<file path="src/rtl/rr_sched_pkg.sv">
// rr_sched_pkg: state encodings and the round-robin pick function shared by the scheduler
package rr_sched_pkg;
  localparam logic [1:0] ST_IDLE  = 2'b00;
  localparam logic [1:0] ST_GRANT = 2'b01;
  localparam logic [1:0] ST_TURN  = 2'b10;
  localparam int MAX_N = 8;
  typedef struct packed {
    logic       valid;
    logic [2:0] idx;
  } pick_t;
  // first requester found searching last_id+1, last_id+2, ... modulo n; last_id itself is tried last
  function automatic pick_t rr_pick(input logic [MAX_N-1:0] req, input logic [2:0] last_id, input int n);
    pick_t p;
    int c;
    p = '0;
    for (int k = 1; k <= MAX_N; k++) begin
      c = (int'(last_id) + k) % n;
      if (k <= n && !p.valid && req[c]) begin
        p.valid = 1'b1;
        p.idx   = 3'(c);
      end
    end
    return p;
  endfunction
endpackage

</file>
<file path="src/rtl/rr_priority_pick.sv">
// rr_priority_pick: combinational rotate-and-priority-encode of req starting after last_id
module rr_priority_pick
  import rr_sched_pkg::*;
#(
  parameter int N_REQ = 3,
  parameter int ID_W  = 2
) (
  input  logic [N_REQ-1:0] i_req,
  input  logic [ID_W-1:0]  i_last_id,
  output logic             o_valid,
  output logic [ID_W-1:0]  o_idx
);
  pick_t w_pick;
  assign w_pick  = rr_pick(MAX_N'(i_req), 3'(i_last_id), N_REQ);
  assign o_valid = w_pick.valid;
  assign o_idx   = ID_W'(w_pick.idx);
endmodule

</file>
<file path="src/rtl/rr_grant_sched.sv">
// rr_grant_sched: round-robin owner scheduler with bounded hold and one-cycle turnaround
module rr_grant_sched
  import rr_sched_pkg::*;
#(
  parameter int N_REQ    = 3,
  parameter int MAX_HOLD = 4,
  parameter int ID_W     = 2
) (
  input  logic             clk,
  input  logic             rst_n,
  input  logic [N_REQ-1:0] req,
  input  logic [N_REQ-1:0] done,
  output logic [N_REQ-1:0] grant,
  output logic [ID_W-1:0]  grant_id,
  output logic             busy,
  output logic             preempt,
  output logic [1:0]       state_out
);
  localparam int HW = MAX_HOLD > 1 ? $clog2(MAX_HOLD) : 1;
  localparam logic [HW-1:0] HOLD_TOP = HW'(MAX_HOLD - 1);
  logic [1:0]       r_state, w_state_nxt;
  logic [N_REQ-1:0] r_grant;
  logic [ID_W-1:0]  r_grant_id, r_last_id, w_pick_id;
  logic [HW-1:0]    r_hold_cnt;
  logic             r_preempt, w_pick_valid, w_in_grant, w_release, w_preempt, w_ok;
  assign w_in_grant = r_state == ST_GRANT;
  rr_priority_pick #(.N_REQ(N_REQ), .ID_W(ID_W)) u_pick (
    .i_req     (req),
    .i_last_id (r_last_id),
    .o_valid   (w_pick_valid),
    .o_idx     (w_pick_id)
  );
  // next state: release beats preempt, and preempt needs a full hold window with someone waiting
  always_comb begin
    w_release   = w_in_grant && ((|(done & r_grant)) || !(|(req & r_grant)));
    w_preempt   = w_in_grant && !w_release && (r_hold_cnt == HOLD_TOP) && (|(req & ~r_grant));
    w_state_nxt = (r_state == ST_IDLE || r_state == ST_TURN) ? (w_pick_valid ? ST_GRANT : ST_IDLE) :
                  w_in_grant ? ((w_release || w_preempt) ? ST_TURN : ST_GRANT) : ST_IDLE;
  end
  // state and owner registers; a new owner is loaded only when entering GRANT
  always_ff @(posedge clk) begin
    if (!rst_n) begin
      r_state    <= ST_IDLE;
      r_grant    <= '0;
      r_grant_id <= '0;
      r_hold_cnt <= '0;
      r_last_id  <= ID_W'(N_REQ - 1);
      r_preempt  <= 1'b0;
    end else begin
      r_state   <= w_state_nxt;
      r_preempt <= w_preempt;
      if (w_state_nxt == ST_GRANT && !w_in_grant) begin
        r_grant    <= N_REQ'(1) << w_pick_id;
        r_grant_id <= w_pick_id;
        r_hold_cnt <= '0;
        r_last_id  <= w_pick_id;
      end else if (w_state_nxt == ST_GRANT) begin
        r_hold_cnt <= (r_hold_cnt == HOLD_TOP) ? r_hold_cnt : r_hold_cnt + HW'(1);
      end else begin
        r_grant    <= '0;
        r_grant_id <= '0;
        r_hold_cnt <= '0;
      end
    end
  end
  // outputs forced quiet if the state register ever holds the unused encoding
  always_comb begin
    w_ok      = r_state != 2'b11;
    grant     = w_ok ? r_grant : '0;
    grant_id  = w_ok ? r_grant_id : '0;
    busy      = w_in_grant;
    preempt   = w_ok ? r_preempt : 1'b0;
    state_out = r_state;
  end
endmodule

</file>
<file path="config.mk">
export PLATFORM = ihp-sg13g2
export DESIGN_NAME = rr_grant_sched
export DESIGN_NICKNAME = d
export VERILOG_FILES = /design/src/rtl/rr_sched_pkg.sv /design/src/rtl/rr_priority_pick.sv /design/src/rtl/rr_grant_sched.sv
export SDC_FILE = /design/constraint.sdc
export NUM_CORES = 1
export LEC_CHECK = 0
export BUFFER_PORTS_ARGS = -buffer_cell sg13g2_buf_2
export CAP_MARGIN = 20
export CORE_AREA = 24 24 87 90
export CTS_BUF_LIST = sg13g2_buf_8
export DETAILED_ROUTE_END_ITERATION = 7
export DIE_AREA = 0 0 111 114
export HOLD_SLACK_MARGIN = 0.08
export SLEW_MARGIN = 10
export SYNTH_ARGS = -nofsm -noshare
export SYNTH_HDL_FRONTEND = slang
export SYNTH_HIERARCHICAL = 1
export SYNTH_SLANG_ARGS = --single-unit
</file>
<file path="constraint.sdc">
create_clock -name clk -period 1.35 [get_ports clk]
set_input_delay 0.0675 -clock clk [delete_from_list [all_inputs] [get_ports clk]]
set_output_delay 0.0675 -clock clk [all_outputs]
set_load 0.005 [all_outputs]
</file>
After elaboration in Yosys (flattened, before gate mapping)
Index checks and enable logic that the tools add are counted.

Flip-flop bits (word level): 12. Bits of input ports: 8. Output and inout port bits: 9. Word-level logic and storage cells: 72.

$add $sub $neg: 4. Divide/modulo/power cells: 3. Order comparisons: 3. Eq/ne operators: 6. Shifts and indexed selects: 1. Mux-type cells: 23. Bitwise operators: 6. Reduce and logical (&&, ||, !) cells: 20.

Operators by type and width (count): < comparator 32 x 5 -> 1 bit, second input constant (3); remainder unit 32 x 3 -> 32 bit, second input constant (3); 2-to-1 mux 2 bit (6); 2-to-1 mux 4 bit (3); OR reduction 3 bit (4); AND 3 bit (3); binary-select mux 1 bit (select 3 bit) (3); 2-to-1 mux 3 bit (3); 2-to-1 mux 1 bit (8); logical AND 1 bit (7); adder 2 x 2 -> 3 bit, second input constant (2); zero test 1 bit (5); == test 2 x 1 -> 1 bit, second input constant (2); == test 2 bit, second input constant (2); adder 2 x 1 -> 3 bit, second input constant (1); logical OR 1 bit (3); inverter 3 bit (1); left shift 1 x 2 -> 3 bit, first input constant (1); adder 2 x 1 -> 2 bit, second input constant (1); zero test 2 bit (1); inequality test 2 x 1 -> 1 bit, second input constant (1); inequality test 2 bit, second input constant (1); inverter 1 bit (2).

Longest topological paths before layout
Gate-level depths: netlist of run 1.

Depth after elaboration: 17. Mapped depth: 6. Depth with buffers taken out: 6.

Cells and area by module
Netlist of run 1, hierarchy kept.

Modules (own cells, without submodules): rr_grant_sched (instances 1, cells an instance 70, area each 1132.1 sq um, sequential area each 587.9 sq um); rr_priority_pick (instances 1, cells an instance 9, area each 87.1 sq um, sequential area each 0.0 sq um).

Worst setup path after synthesis of run 1
No wires, ideal clock.

Path type: register to register. Start point: register r_state[0], in the netlist state_out[0]. End point: register r_state[0], in the netlist state_out[0]. Library setup time: 0.128 ns. Arrival time: 0.725 ns. Setup slack: 0.497 ns. Cell stages (with the launch flop): 6. Path buffers: 1. Cells stage by stage: dfrbpq_1 nor2b_2 and2_1 nand4_1 buf_4 o21ai_1.

Longest elaborated chain between the ends: 10. Elaborated cells on any way between the ends: 13.

RTL lines: start: declaration (RTL line rr_grant_sched.sv:21) `logic [1:0] r_state, w_state_nxt;`; start signal: assignment (RTL line rr_grant_sched.sv:50) `r_state <= w_state_nxt;`; == test 2 x 1 -> 1 bit * (RTL line rr_grant_sched.sv:26) `assign w_in_grant = r_state == ST_GRANT;`; via busy (RTL line rr_grant_sched.sv:15) `output logic busy,`; logical AND 1 bit (RTL line rr_grant_sched.sv:35) `w_release = w_in_grant && ((|(done & r_grant)) || !(|(req & r_grant)));`; zero test 1 bit (RTL line rr_grant_sched.sv:36) `w_preempt = w_in_grant && !w_release && (r_hold_cnt == HOLD_TOP) && (|(req & ~r_grant));`; logical AND 1 bit (3 in a row) (RTL line rr_grant_sched.sv:36); logical OR 1 bit (RTL line rr_grant_sched.sv:38) `w_in_grant ? ((w_release || w_preempt) ? ST_TURN : ST_GRANT) : ST_IDLE;`; 2-to-1 mux 2 bit (RTL line rr_grant_sched.sv:38); 2-to-1 mux 2 bit * (RTL line rr_grant_sched.sv:38); 2-to-1 mux 2 bit * (RTL line rr_grant_sched.sv:37) `w_state_nxt = (r_state == ST_IDLE || r_state == ST_TURN) ? (w_pick_valid ? ST_GRANT : ST_IDLE) :`.

The timed path passes the listed nets; every way through them passes the cells marked *. A chain may end at the register's enable or synchronous reset.

Worst setup path after layout of run 1
Start point: register r_grant[0]. End point: register r_state[0], in the netlist state_out[0].

Longest elaborated chain between the ends: 13. Elaborated cells on any way between the ends: 18.

RTL lines: start: declaration (RTL line rr_grant_sched.sv:22) `logic [N_REQ-1:0] r_grant;`; start signal: assignment (RTL line rr_grant_sched.sv:53) `r_grant <= N_REQ'(1) << w_pick_id;`; AND 3 bit (RTL line rr_grant_sched.sv:35); OR reduction 3 bit (RTL line rr_grant_sched.sv:35); zero test 1 bit (RTL line rr_grant_sched.sv:35); logical OR 1 bit (RTL line rr_grant_sched.sv:35); logical AND 1 bit (RTL line rr_grant_sched.sv:35); zero test 1 bit (RTL line rr_grant_sched.sv:36); logical AND 1 bit (3 in a row) (RTL line rr_grant_sched.sv:36); logical OR 1 bit * (RTL line rr_grant_sched.sv:38); 2-to-1 mux 2 bit * (2 in a row) (RTL line rr_grant_sched.sv:38); 2-to-1 mux 2 bit * (RTL line rr_grant_sched.sv:37).

Every way passes the cells marked *; elsewhere a longest branch is shown, timed or not.

==> results of run 1 <==
==> cells by family after synthesis <==
logic type	Yosys count	share of synthesized area [%]
simple gates	42	32.3
compound gates	18	14.3
flops	12	48.2
buf+inv	5	3.13
mux	1	1.49
other cells	1	0.595
==> area by class of cell <==
class	instances	share of cell area, %
clock buffer	3	4.72
inverter	3	1.09
multi-input combinational	61	39.1
timing repair buffer	17	10.2
sequential	12	39.2
tie	12	5.80
==> state kept, by name (all words and copies together) (netlist names) <==
register / flops
r_last_id: 2
r_grant: 3
r_hold_cnt: 2
r_grant_id: 2
state_out: 2
r_preempt: 1
==> metal layers <==
layer	track usage [%]	vias up	part of all wire (%)
Metal5	0	-	0
Metal4	0	0	1.4
Metal3	4.29	6	44
Metal2	7.33	256	54
Metal1	-	326	-
==> cells in the mapped netlist <==
| library cell | n | area, um^2 |
|---|---|---|
| nand3_1 | 1 | 9.07 |
| nor2b_1 | 5 | 45.4 |
| dfrbpq_1 | 12 | 588 |
| nor3_2 | 2 | 32.7 |
| nor2_1 | 4 | 29.0 |
| nor2b_2 | 1 | 12.7 |
| a221oi_1 | 1 | 14.5 |
| or2_1 | 3 | 27.2 |
| buf_1 | 1 | 7.26 |
| tiehi | 1 | 7.26 |
| nand2b_1 | 3 | 27.2 |
| inv_1 | 3 | 16.3 |
| nand4_1 | 1 | 10.9 |
| a22oi_1 | 3 | 32.5 |
| nand3b_1 | 2 | 25.4 |
| and2_1 | 10 | 90.7 |
| a21oi_1 | 1 | 9.07 |
| nand2_1 | 8 | 58.1 |
| buf_4 | 1 | 14.5 |
| and3_1 | 2 | 25.4 |
| o21ai_1 | 13 | 118 |
| mux2_1 | 1 | 18.1 |
==> through the flow <==
stage          total power, W  cells  util [%]  setup slack (ns)  hold slack (ns)
2_1_floorplan        0.000571     90         -             0.497            0.148
3_3_place_gp         0.000603    105      37.6             0.219            0.263
3_5_place_dp         0.000605    105      37.6             0.220            0.265
4_1_cts              0.000857    108      39.5             0.200            0.127
5_1_grt              0.000886    108      39.5            0.0949            0.143
6_report             0.000849    108      39.5             0.185            0.127
==> power breakdown <==
| part | switching (W) | internal (W) |
|---|---|---|
| Combinational | 0.0000430 | 0.0000423 |
| Sequential | 0.0000113 | 0.000504 |
| Clock | 0.0000850 | 0.000164 |
==> critical path, cell delays in order (launching register included) <==
cell	delay (ns)
dfrbpq_1	0.21
inv_1	0.07
a221oi_1	0.41
nor2_1	0.21
o21ai_1	0.13
==> final timing paths <==
kind | from | end | slack [ns] | depth (start not counted)
max | r_grant[0] | state_out[0] | 0.19 | 4
min | rst_n | r_last_id[1] | 0.13 | 2
max reg2reg | r_grant[0] | state_out[0] | 0.19 | 4
min reg2reg | r_grant_id[0] | r_grant_id[0] | 0.31 | 2
==> metrics.md, run 1 <==
| Metric | Value |
|---|---|
| Worst-path clk slew | `0.03 ns` |
| Fin. max-slew vios | `0` |
| Num rows | `16` |
| Starting Density | `32.1%` |
| Die ar. | `12700 um^2` |
| Vias | `588` |
| Commonest cells after routing, fill and taps aside | `16 x buf_2, 13 x o21ai_1, 12 x dfrbpq_1, 12 x tiehi, 10 x and2_1` |
| Worst vdd ir | `2740 uV` |
| Total Neg Setup Slack | `0 ns` |
| Ports | `17` |
| Fin. Hold Viols | `0` |
| DIE WIDTH | `111 um` |
| Clk buf depth | `2` |
| Synth warn | `4` |
| Total Wirelength | `2300 um` |
| Metal3 WL | `1020 um` |
| GRT Total Usage | `2.80%` |
| Period utilization | `86.3%` |
| Post-CTS sizing | `0` |
| HP Class | `primary input to flop` |
| Count of different cell masters after synthesis | `22` |
| Syn-to-layout area delta | `23.1%` |
| Routed WL per cell | `21.3 um` |
| Number of global-route vias before repair | `623` |
| WL Metal4 | `32 um` |
| Nets@finish | `118` |
| Syn avg cell area | `15.4 um^2` |
| CTS buffer count | `3` |
| H-tree Lvls | `1` |
| Fmax | `858 MHz` |
| TritonRoute pass-1 iters | `4` |
| Core Region | `3800 um^2` |
| Maxcap violations | `0` |
| Grt ovf | `0` |
| Clk root buf | `buf_8` |
| RePlAce Congestion | `0.528` |
| Cell area after layout | `1500 um^2` |
| Transition time of the tightest slew-check pin | `0.469 ns` |
| Synthesized instance count | `79` |
| Antenna violations before repair | `0` |
| Reg area | `588 um^2` |
| Layout Skew | `0.00271 ns` |
| Yosys reg bits | `12` |
| Tap cells | `0` |
| Post-route ant nets | `0` |
| Hold buffers post-CTS | `0` |
| Setup CP Type | `flop to flop` |
| Max-fanout violation count | `0` |
| Arrival time worst endpoint | `1.15 ns` |
| Metal2 wire length | `1260 um` |
| DIE HEIGHT | `114 um` |
| Post-CTS setup buffers | `0` |
| Clock Latency Late Sink | `0.13 ns` |
| DRC Markers | `0` |
| Final setup fails | `0` |
| Vias per cell | `5.44` |
| CTS tree | `built` |
| Slew headroom | `81.3%` |
| Post-layout min period | `1.16 ns` |
| Critical Path Start Type | `flop` |
| Drt first-iter violations | `67` |
| Synthesized area | `1220 um^2` |
| Worst endpoint required time | `1.34 ns` |
| IO Port Bufs | `16` |
| Ant diodes | `0` |
| Sequential fraction of the synthesis area | `48.2%` |
| Layout cell share with drive strength beyond 1 | `20.4%` |
| Global-route wire length before repair | `3860 um` |
| Status | `completed` |
| Largest net degree at the start of global routing | `9` |
| Fill count | `256` |
| Crit. End Element | `flop` |
| Multi-input logic area | `586 um^2` |
| RSZ-0062 raised after global routing | `no` |
| Commonest non-fill, non-tap cell in the layout | `buf_2` |
| Hpwl dp | `1920 um` |
| Clk sinks | `12` |
| DP Area | `1430 um^2` |
| PD cells | `566 nW/um^2` |
| Critical Path Fanout Max | `7` |
| Leakage power | `148 nW` |
(Power assumes the default switching activity.)
==> run 2: changes to the inputs <==
Settings changed: ABC_AREA from default to 1.
==> metrics.md, run 2 <==
| Metric | Value |
|---|---|
| Die ar. | `12700 um^2 (unchanged)` |
| Synth top area cells | `dfrbpq_1 40%, nand2_1 15%, nor2_1 8.3%` |
| Fmax | `843 MHz (-1.8%)` |
| Post-layout min period | `1.19 ns (+0.0214 ns)` |
| Cell area after layout | `1790 um^2 (+20%)` |
| Post-route ant nets | `0 (unchanged)` |
| Leakage power | `130 nW (-12%)` |
| DRC Markers | `0 (unchanged)` |
| Maxcap violations | `0 (unchanged)` |
| PD cells | `626 nW/um^2 (+11%)` |
| Critical Path Start Type | `flop` |
| Max reg flops | `3 (unchanged)` |
| Syn-to-layout area delta | `20.6%` |
| Tap cells | `0 (unchanged)` |
| Final Core Density | `47.2% (+7.7 points)` |
| Multi-input logic area | `782 um^2 (+33%)` |
| DIE HEIGHT | `114 um (unchanged)` |
| Commonest cells after routing, fill and taps aside | `30 x nand2_1, 19 x inv_1, 17 x nor2_1` |
| Vias | `820 (+39%)` |
| Hold_ws | `0.131 ns (+0.00404 ns)` |
| Most flops, register | `r_grant` |
| Max-fanout violation count | `0 (unchanged)` |
| Synthesized instance count | `125 (+58%)` |
| RePlAce Congestion | `0.502 (-4.8%)` |
| Worst endpoint required time | `1.35 ns (about the same)` |
| Starting Density | `39.1% (+7.1 points)` |
| Commonest non-fill, non-tap cell in the layout | `nand2_1` |
| Antenna violations before repair | `0 (unchanged)` |
| Arrival time worst endpoint | `1.19 ns (+0.04 ns)` |
| Count of different cell masters after synthesis | `19 (-14%)` |
| DIE WIDTH | `111 um (unchanged)` |
| Top-count cell post-synth | `nand2_1` |
| Fill count | `253 (-1.2%)` |
| Global-route wire length before repair | `4650 um (+21%)` |
| Transition time of the tightest slew-check pin | `0.248 ns (-0.221 ns)` |
| Core Region | `3800 um^2 (unchanged)` |
| Routed WL per cell | `18.8 um (-12%)` |
| Yosys reg bits | `12 (unchanged)` |
| Drt first-iter violations | `57 (-15%)` |
| Nets@finish | `166 (+41%)` |
| Synth warn | `4 (unchanged)` |
| Clk root buf | `buf_8` |
| Reg area | `591 um^2 (+0.62%)` |
| Synthesized area | `1490 um^2 (+22%)` |
| H-tree Lvls | `1 (unchanged)` |
| Slew headroom | `90.1% (+8.8 points)` |
| Top cells by instance count after synthesis | `30 x nand2_1, 19 x inv_1, 17 x nor2_1` |
| Ports | `17 (unchanged)` |
| Post-synth top area share | `39.5% (-8.7 points)` |
| CTS buffer count | `3 (unchanged)` |
| Crit. End Element | `flop` |
| Number of global-route vias before repair | `809 (+30%)` |
| Sequential fraction of the synthesis area | `39.5% (-8.7 points)` |
| Final setup fails | `0 (unchanged)` |
| HP Class | `primary input to flop` |
| Syn avg cell area | `11.9 um^2 (-23%)` |
| Fin. Hold Viols | `0 (unchanged)` |
| Clk sinks | `12 (unchanged)` |
| Main flop type after synthesis | `dfrbpq_1` |
| Hpwl dp | `2420 um (+26%)` |
| RSZ-0062 raised after global routing | `no` |
| Synth area leader | `dfrbpq_1` |
| IO Port Bufs | `16 (unchanged)` |
| Layout Skew | `0.00143 ns (-0.00128 ns)` |
| Ant diodes | `0 (unchanged)` |
| TritonRoute pass-1 iters | `4 (unchanged)` |
| Largest net degree at the start of global routing | `8 (-1)` |
| DP Area | `1710 um^2 (+20%)` |
| Worst-path clk slew | `0.03 ns (about the same)` |
| Layout cell share with drive strength beyond 1 | `18.6% (-1.8 points)` |
| Clk buf depth | `2 (unchanged)` |
| Vias per cell | `5.26 (-3.5%)` |
| Grt ovf | `0 (unchanged)` |
| Num rows | `16 (unchanged)` |
| Total Neg Setup Slack | `0 ns (unchanged)` |
| Clock Latency Late Sink | `0.13 ns (about the same)` |
| GRT Total Usage | `3.36% (+0.56 points)` |
| CTS tree | `built` |
| Fin. max-slew vios | `0 (unchanged)` |
| Period utilization | `87.9% (+1.6 points)` |
| Worst vdd ir | `15500 uV (+470%)` |
| Status | `completed` |
| Critical Path Fanout Max | `6 (-1)` |
| Setup CP Type | `flop to flop` |
| Total Wirelength | `2930 um (+27%)` |
## run 2: cells by family after synthesis
family	share of synthesized area [%]
xor gates and xnor gates	1.95
AOI/OAI and AO/OA	4.88
DFF	39.5
buffers and inverters	7.44
other	0.488
and+or+nand+nor	45.7
## run 2: timing repair
item	in CTS	in global routing
setup endpoints to repair	0	4
setup buffers	0	1
hold buffers	0	0
endpoints found under the hold margin	0	0
resized for setup	0	2
## run 2: report_power, final
part | switching, W | total (W) | internal (W)
clock | 0.0000890 | 0.000253 | 0.000164
sequential | 0.0000303 | 0.000577 | 0.000547
combinational | 0.000168 | 0.000294 | 0.000126
## run 2: critical path, cell delays in order (launching register included)
cell and delay, ns:
dfrbpq_2 0.21, inv_1 0.06, nand2_1 0.06, nor2_1 0.05, nor2_1 0.08, nand2_2 0.06
nand2_2 0.04, nor2b_1 0.03, nor2b_1 0.07, nand2_1 0.08, inv_1 0.08, nand3_1 0.09
nand2_1 0.05, nor2b_1 0.11
## run 2: final timing paths
path / from / end / slack (ns) / cells past startpoint
worst max-delay path: r_last_id[0] / r_grant[0] / 0.16 / 13
worst min-delay path: rst_n / r_grant[1] / 0.13 / 3
worst max register to register: r_last_id[0] / r_grant[0] / 0.16 / 13
worst min register to register: r_hold_cnt[0] / r_hold_cnt[0] / 0.29 / 1
## run 2: layer usage
metal | GRT usage (%) | vias to the layer above | routed length (um)
Metal4 | 0 | 0 | 78
Metal1 | - | 444 | -
Metal2 | 8.10 | 356 | 1450
Metal5 | 0 | - | 0
Metal3 | 5.66 | 20 | 1390
## run 2: layout make-up
| cell class | count | area share, % |
|---|---|---|
| clock buffers | 3 | 3.94 |
| inverters | 20 | 6.17 |
| multi-input cells | 92 | 43.6 |
| flip-flops and latches | 12 | 33.0 |
| tie cells | 12 | 4.85 |
| repair buffers | 17 | 8.49 |
## run 2: through the flow
step	power, W	cells	worst slack (ns)
finish	0.00112	156	0.164
CTS	0.00112	155	0.109
global placement	0.000860	152	0.169
global route	0.00119	156	0.0136
detailed placement	0.000867	152	0.123
floorplan	0.000778	136	0.301
==> run 3: changes to the inputs <==
Settings changed: RECOVER_POWER from default to 25.
==> metrics.md, run 3 (synthesis gave the netlist of run 2 again) <==
| Metric | Value |
|---|---|
| Status | `completed` |
| Clk sinks | `12 (unchanged)` |
| Commonest non-fill, non-tap cell in the layout | `nand2_1` |
| Die ar. | `12700 um^2 (unchanged)` |
| H-tree Lvls | `1 (unchanged)` |
| Worst vdd ir | `15500 uV (+0.10%)` |
| Crit. End Element | `flop` |
| Antenna violations before repair | `0 (unchanged)` |
| Sw Pwr | `0.000287 W (about the same)` |
| Pint | `0.000834 W (-0.38%)` |
| Routed WL per cell | `18.8 um (+0.14%)` |
| Arrival time worst endpoint | `1.19 ns (about the same)` |
| Critical Path Fanout Max | `6 (unchanged)` |
| Max-fanout violation count | `0 (unchanged)` |
| Clk network pwr share | `22.6% (about the same)` |
| Fin. Hold Viols | `0 (unchanged)` |
| Nets@finish | `166 (unchanged)` |
| Core Region | `3800 um^2 (unchanged)` |
| Setup CP Type | `flop to flop` |
| Post-route ant nets | `0 (unchanged)` |
| DP Area | `1710 um^2 (unchanged)` |
| Most flops, register | `r_grant` |
| Placed insts | `152 (unchanged)` |
| DRC Markers | `0 (unchanged)` |
| Leakage power | `130 nW (+0.28%)` |
| Number of cells on the worst reg-to-reg path | `13 (unchanged)` |
| Max reg flops | `3 (unchanged)` |
| WL Metal4 | `72 um (-7.7%)` |
| Drt first-iter violations | `54 (-5.3%)` |
| Combinational Power Share | `26.0% (about the same)` |
| Fmax | `839 MHz (-0.43%)` |
| Worst-path clk slew | `0.03 ns (about the same)` |
| Starting Density | `39.1% (unchanged)` |
| Final setup fails | `0 (unchanged)` |
| Maxcap violations | `0 (unchanged)` |
| Commonest cells after routing, fill and taps aside | `30 x nand2_1, 19 x inv_1, 17 x nor2_1` |
| HP Class | `primary input to flop` |
| Vias per cell | `5.19 (-1.3%)` |
| Finished Layout Cells | `156 (unchanged)` |
| Total Wirelength | `2930 um (+0.14%)` |
| Metal2 wire length | `1470 um (+1.3%)` |
| Layout Skew | `0.00143 ns (+0.00000248 ns)` |
| Post-layout min period | `1.19 ns (+0.00516 ns)` |
| Clock Latency Late Sink | `0.13 ns (about the same)` |
| Critical Path Start Type | `flop` |
| Ports | `17 (unchanged)` |
| Number of global-route vias before repair | `809 (unchanged)` |
| Clk buf depth | `2 (unchanged)` |
| TritonRoute pass-1 iters | `4 (unchanged)` |
| Largest net degree at the start of global routing | `8 (unchanged)` |
| Ant diodes | `0 (unchanged)` |
| Grt ovf | `0 (unchanged)` |
| Hpwl dp | `2420 um (unchanged)` |
| Post-place setup slack | `0.123 ns (unchanged)` |
| RePlAce Congestion | `0.502 (unchanged)` |
| CTS tree | `built` |
| Period utilization | `88.3% (+0.38 points)` |
| Layout cell share with drive strength beyond 1 | `15.4% (-3.2 points)` |
| Setup ws final | `0.159 ns (-0.00516 ns)` |
| Metal3 WL | `1390 um (-0.65%)` |
| Hold Path Cell Cnt | `3 (unchanged)` |
| Clk root buf | `buf_8` |
| RSZ-0062 raised after global routing | `no` |
| Total Neg Setup Slack | `0 ns (unchanged)` |
| Slew headroom | `90.1% (about the same)` |
| Num rows | `16 (unchanged)` |
| Switching share of power | `25.6% (+0.057 points)` |
| Worst endpoint required time | `1.35 ns (about the same)` |
| CP max stage delay | `0.21 ns (about the same)` |
| DIE HEIGHT | `114 um (unchanged)` |
| Critical-path cell list | `inv_1 > nand2_1 > nor2_1 > nor2_1 > nand2_2 > nand2_2 > nor2b_1 > nor2b_1 > nand2_1 > inv_1 > nand3_1 > nand2_1 > nor2b_1` |
| DIE WIDTH | `111 um (unchanged)` |
| IO Port Bufs | `16 (unchanged)` |
| Cell area after layout | `1790 um^2 (-0.51%)` |
| Flop pwr share | `51.5% (about the same)` |
| Fin. max-slew vios | `0 (unchanged)` |
| Slowest CP cell | `dfrbpq_2` |
| Transition time of the tightest slew-check pin | `0.247 ns (-0.000808 ns)` |
| Vias | `809 (-1.3%)` |
| GRT Total Usage | `3.36% (unchanged)` |
| Tap cells | `0 (unchanged)` |
| Global-route wire length before repair | `4650 um (unchanged)` |
| CTS buffer count | `3 (unchanged)` |
| PD cells | `628 nW/um^2 (+0.20%)` |
| Overall Power | `0.00112 W (-0.30%)` |
| Syn-to-layout area delta | `20.0%` |
==> run 3: cell count changes in the layout (fill, tap and decap cells not counted) <==
cell,before,now
buf_1,1,6
buf_2,16,11
==> run 3: area by class of cell <==
class	instances	area (um^2)
repair buffers	17	143
inverters	20	111
tie cells	12	87.1
multi-input cells	92	782
flip-flops and latches	12	591
fillers	254	2020
clock buffers	3	70.8
==> run 3: worst paths after layout <==
kind                 start             to  slack (ns)
min                  rst_n     r_grant[1]        0.13
min reg2reg  r_hold_cnt[0]  r_hold_cnt[0]        0.29
max           r_last_id[0]     r_grant[0]        0.16
max reg2reg   r_last_id[0]     r_grant[0]        0.16
==> run 3: repair_timing <==
action,in CTS,in global routing
setup buffers,0,1
hold buffers,0,0
gates resized for setup,0,2
setup endpoints to repair,0,4
==> run 3: critical path, delay by kind of cell, from the launching register on <==
kind | cells | cell delay, ns
simple gates | 11 | 0.73
buf+inv | 2 | 0.14
flops | 1 | 0.21
==> run 3: power by group through the flow <==
stage,combinational [W],sequential [W],clock (W)
2_1_floorplan,0.000207,0.000571,0
3_3_place_gp,0.000283,0.000577,0
3_5_place_dp,0.000288,0.000579,0
4_1_cts,0.000291,0.000575,0.000257
5_1_grt,0.000337,0.000582,0.000270
6_report,0.000291,0.000577,0.000253
==> run 3: through the flow <==
stage / hold WS, ns / utilization, %
6_report: 0.131 / 46.9
3_5_place_dp: 0.264 / 45.0
2_1_floorplan: 0.153 / -
4_1_cts: 0.128 / 46.9
5_1_grt: 0.141 / 46.9
3_3_place_gp: 0.266 / 45.0
==> run 3: routing by layer <==
layer	vias up	global-route usage, %	share of wire [%]
Metal1	444	-	-
Metal2	346	8.10	50
Metal3	19	5.66	47
Metal4	0	0	2.5
Metal5	-	0	0
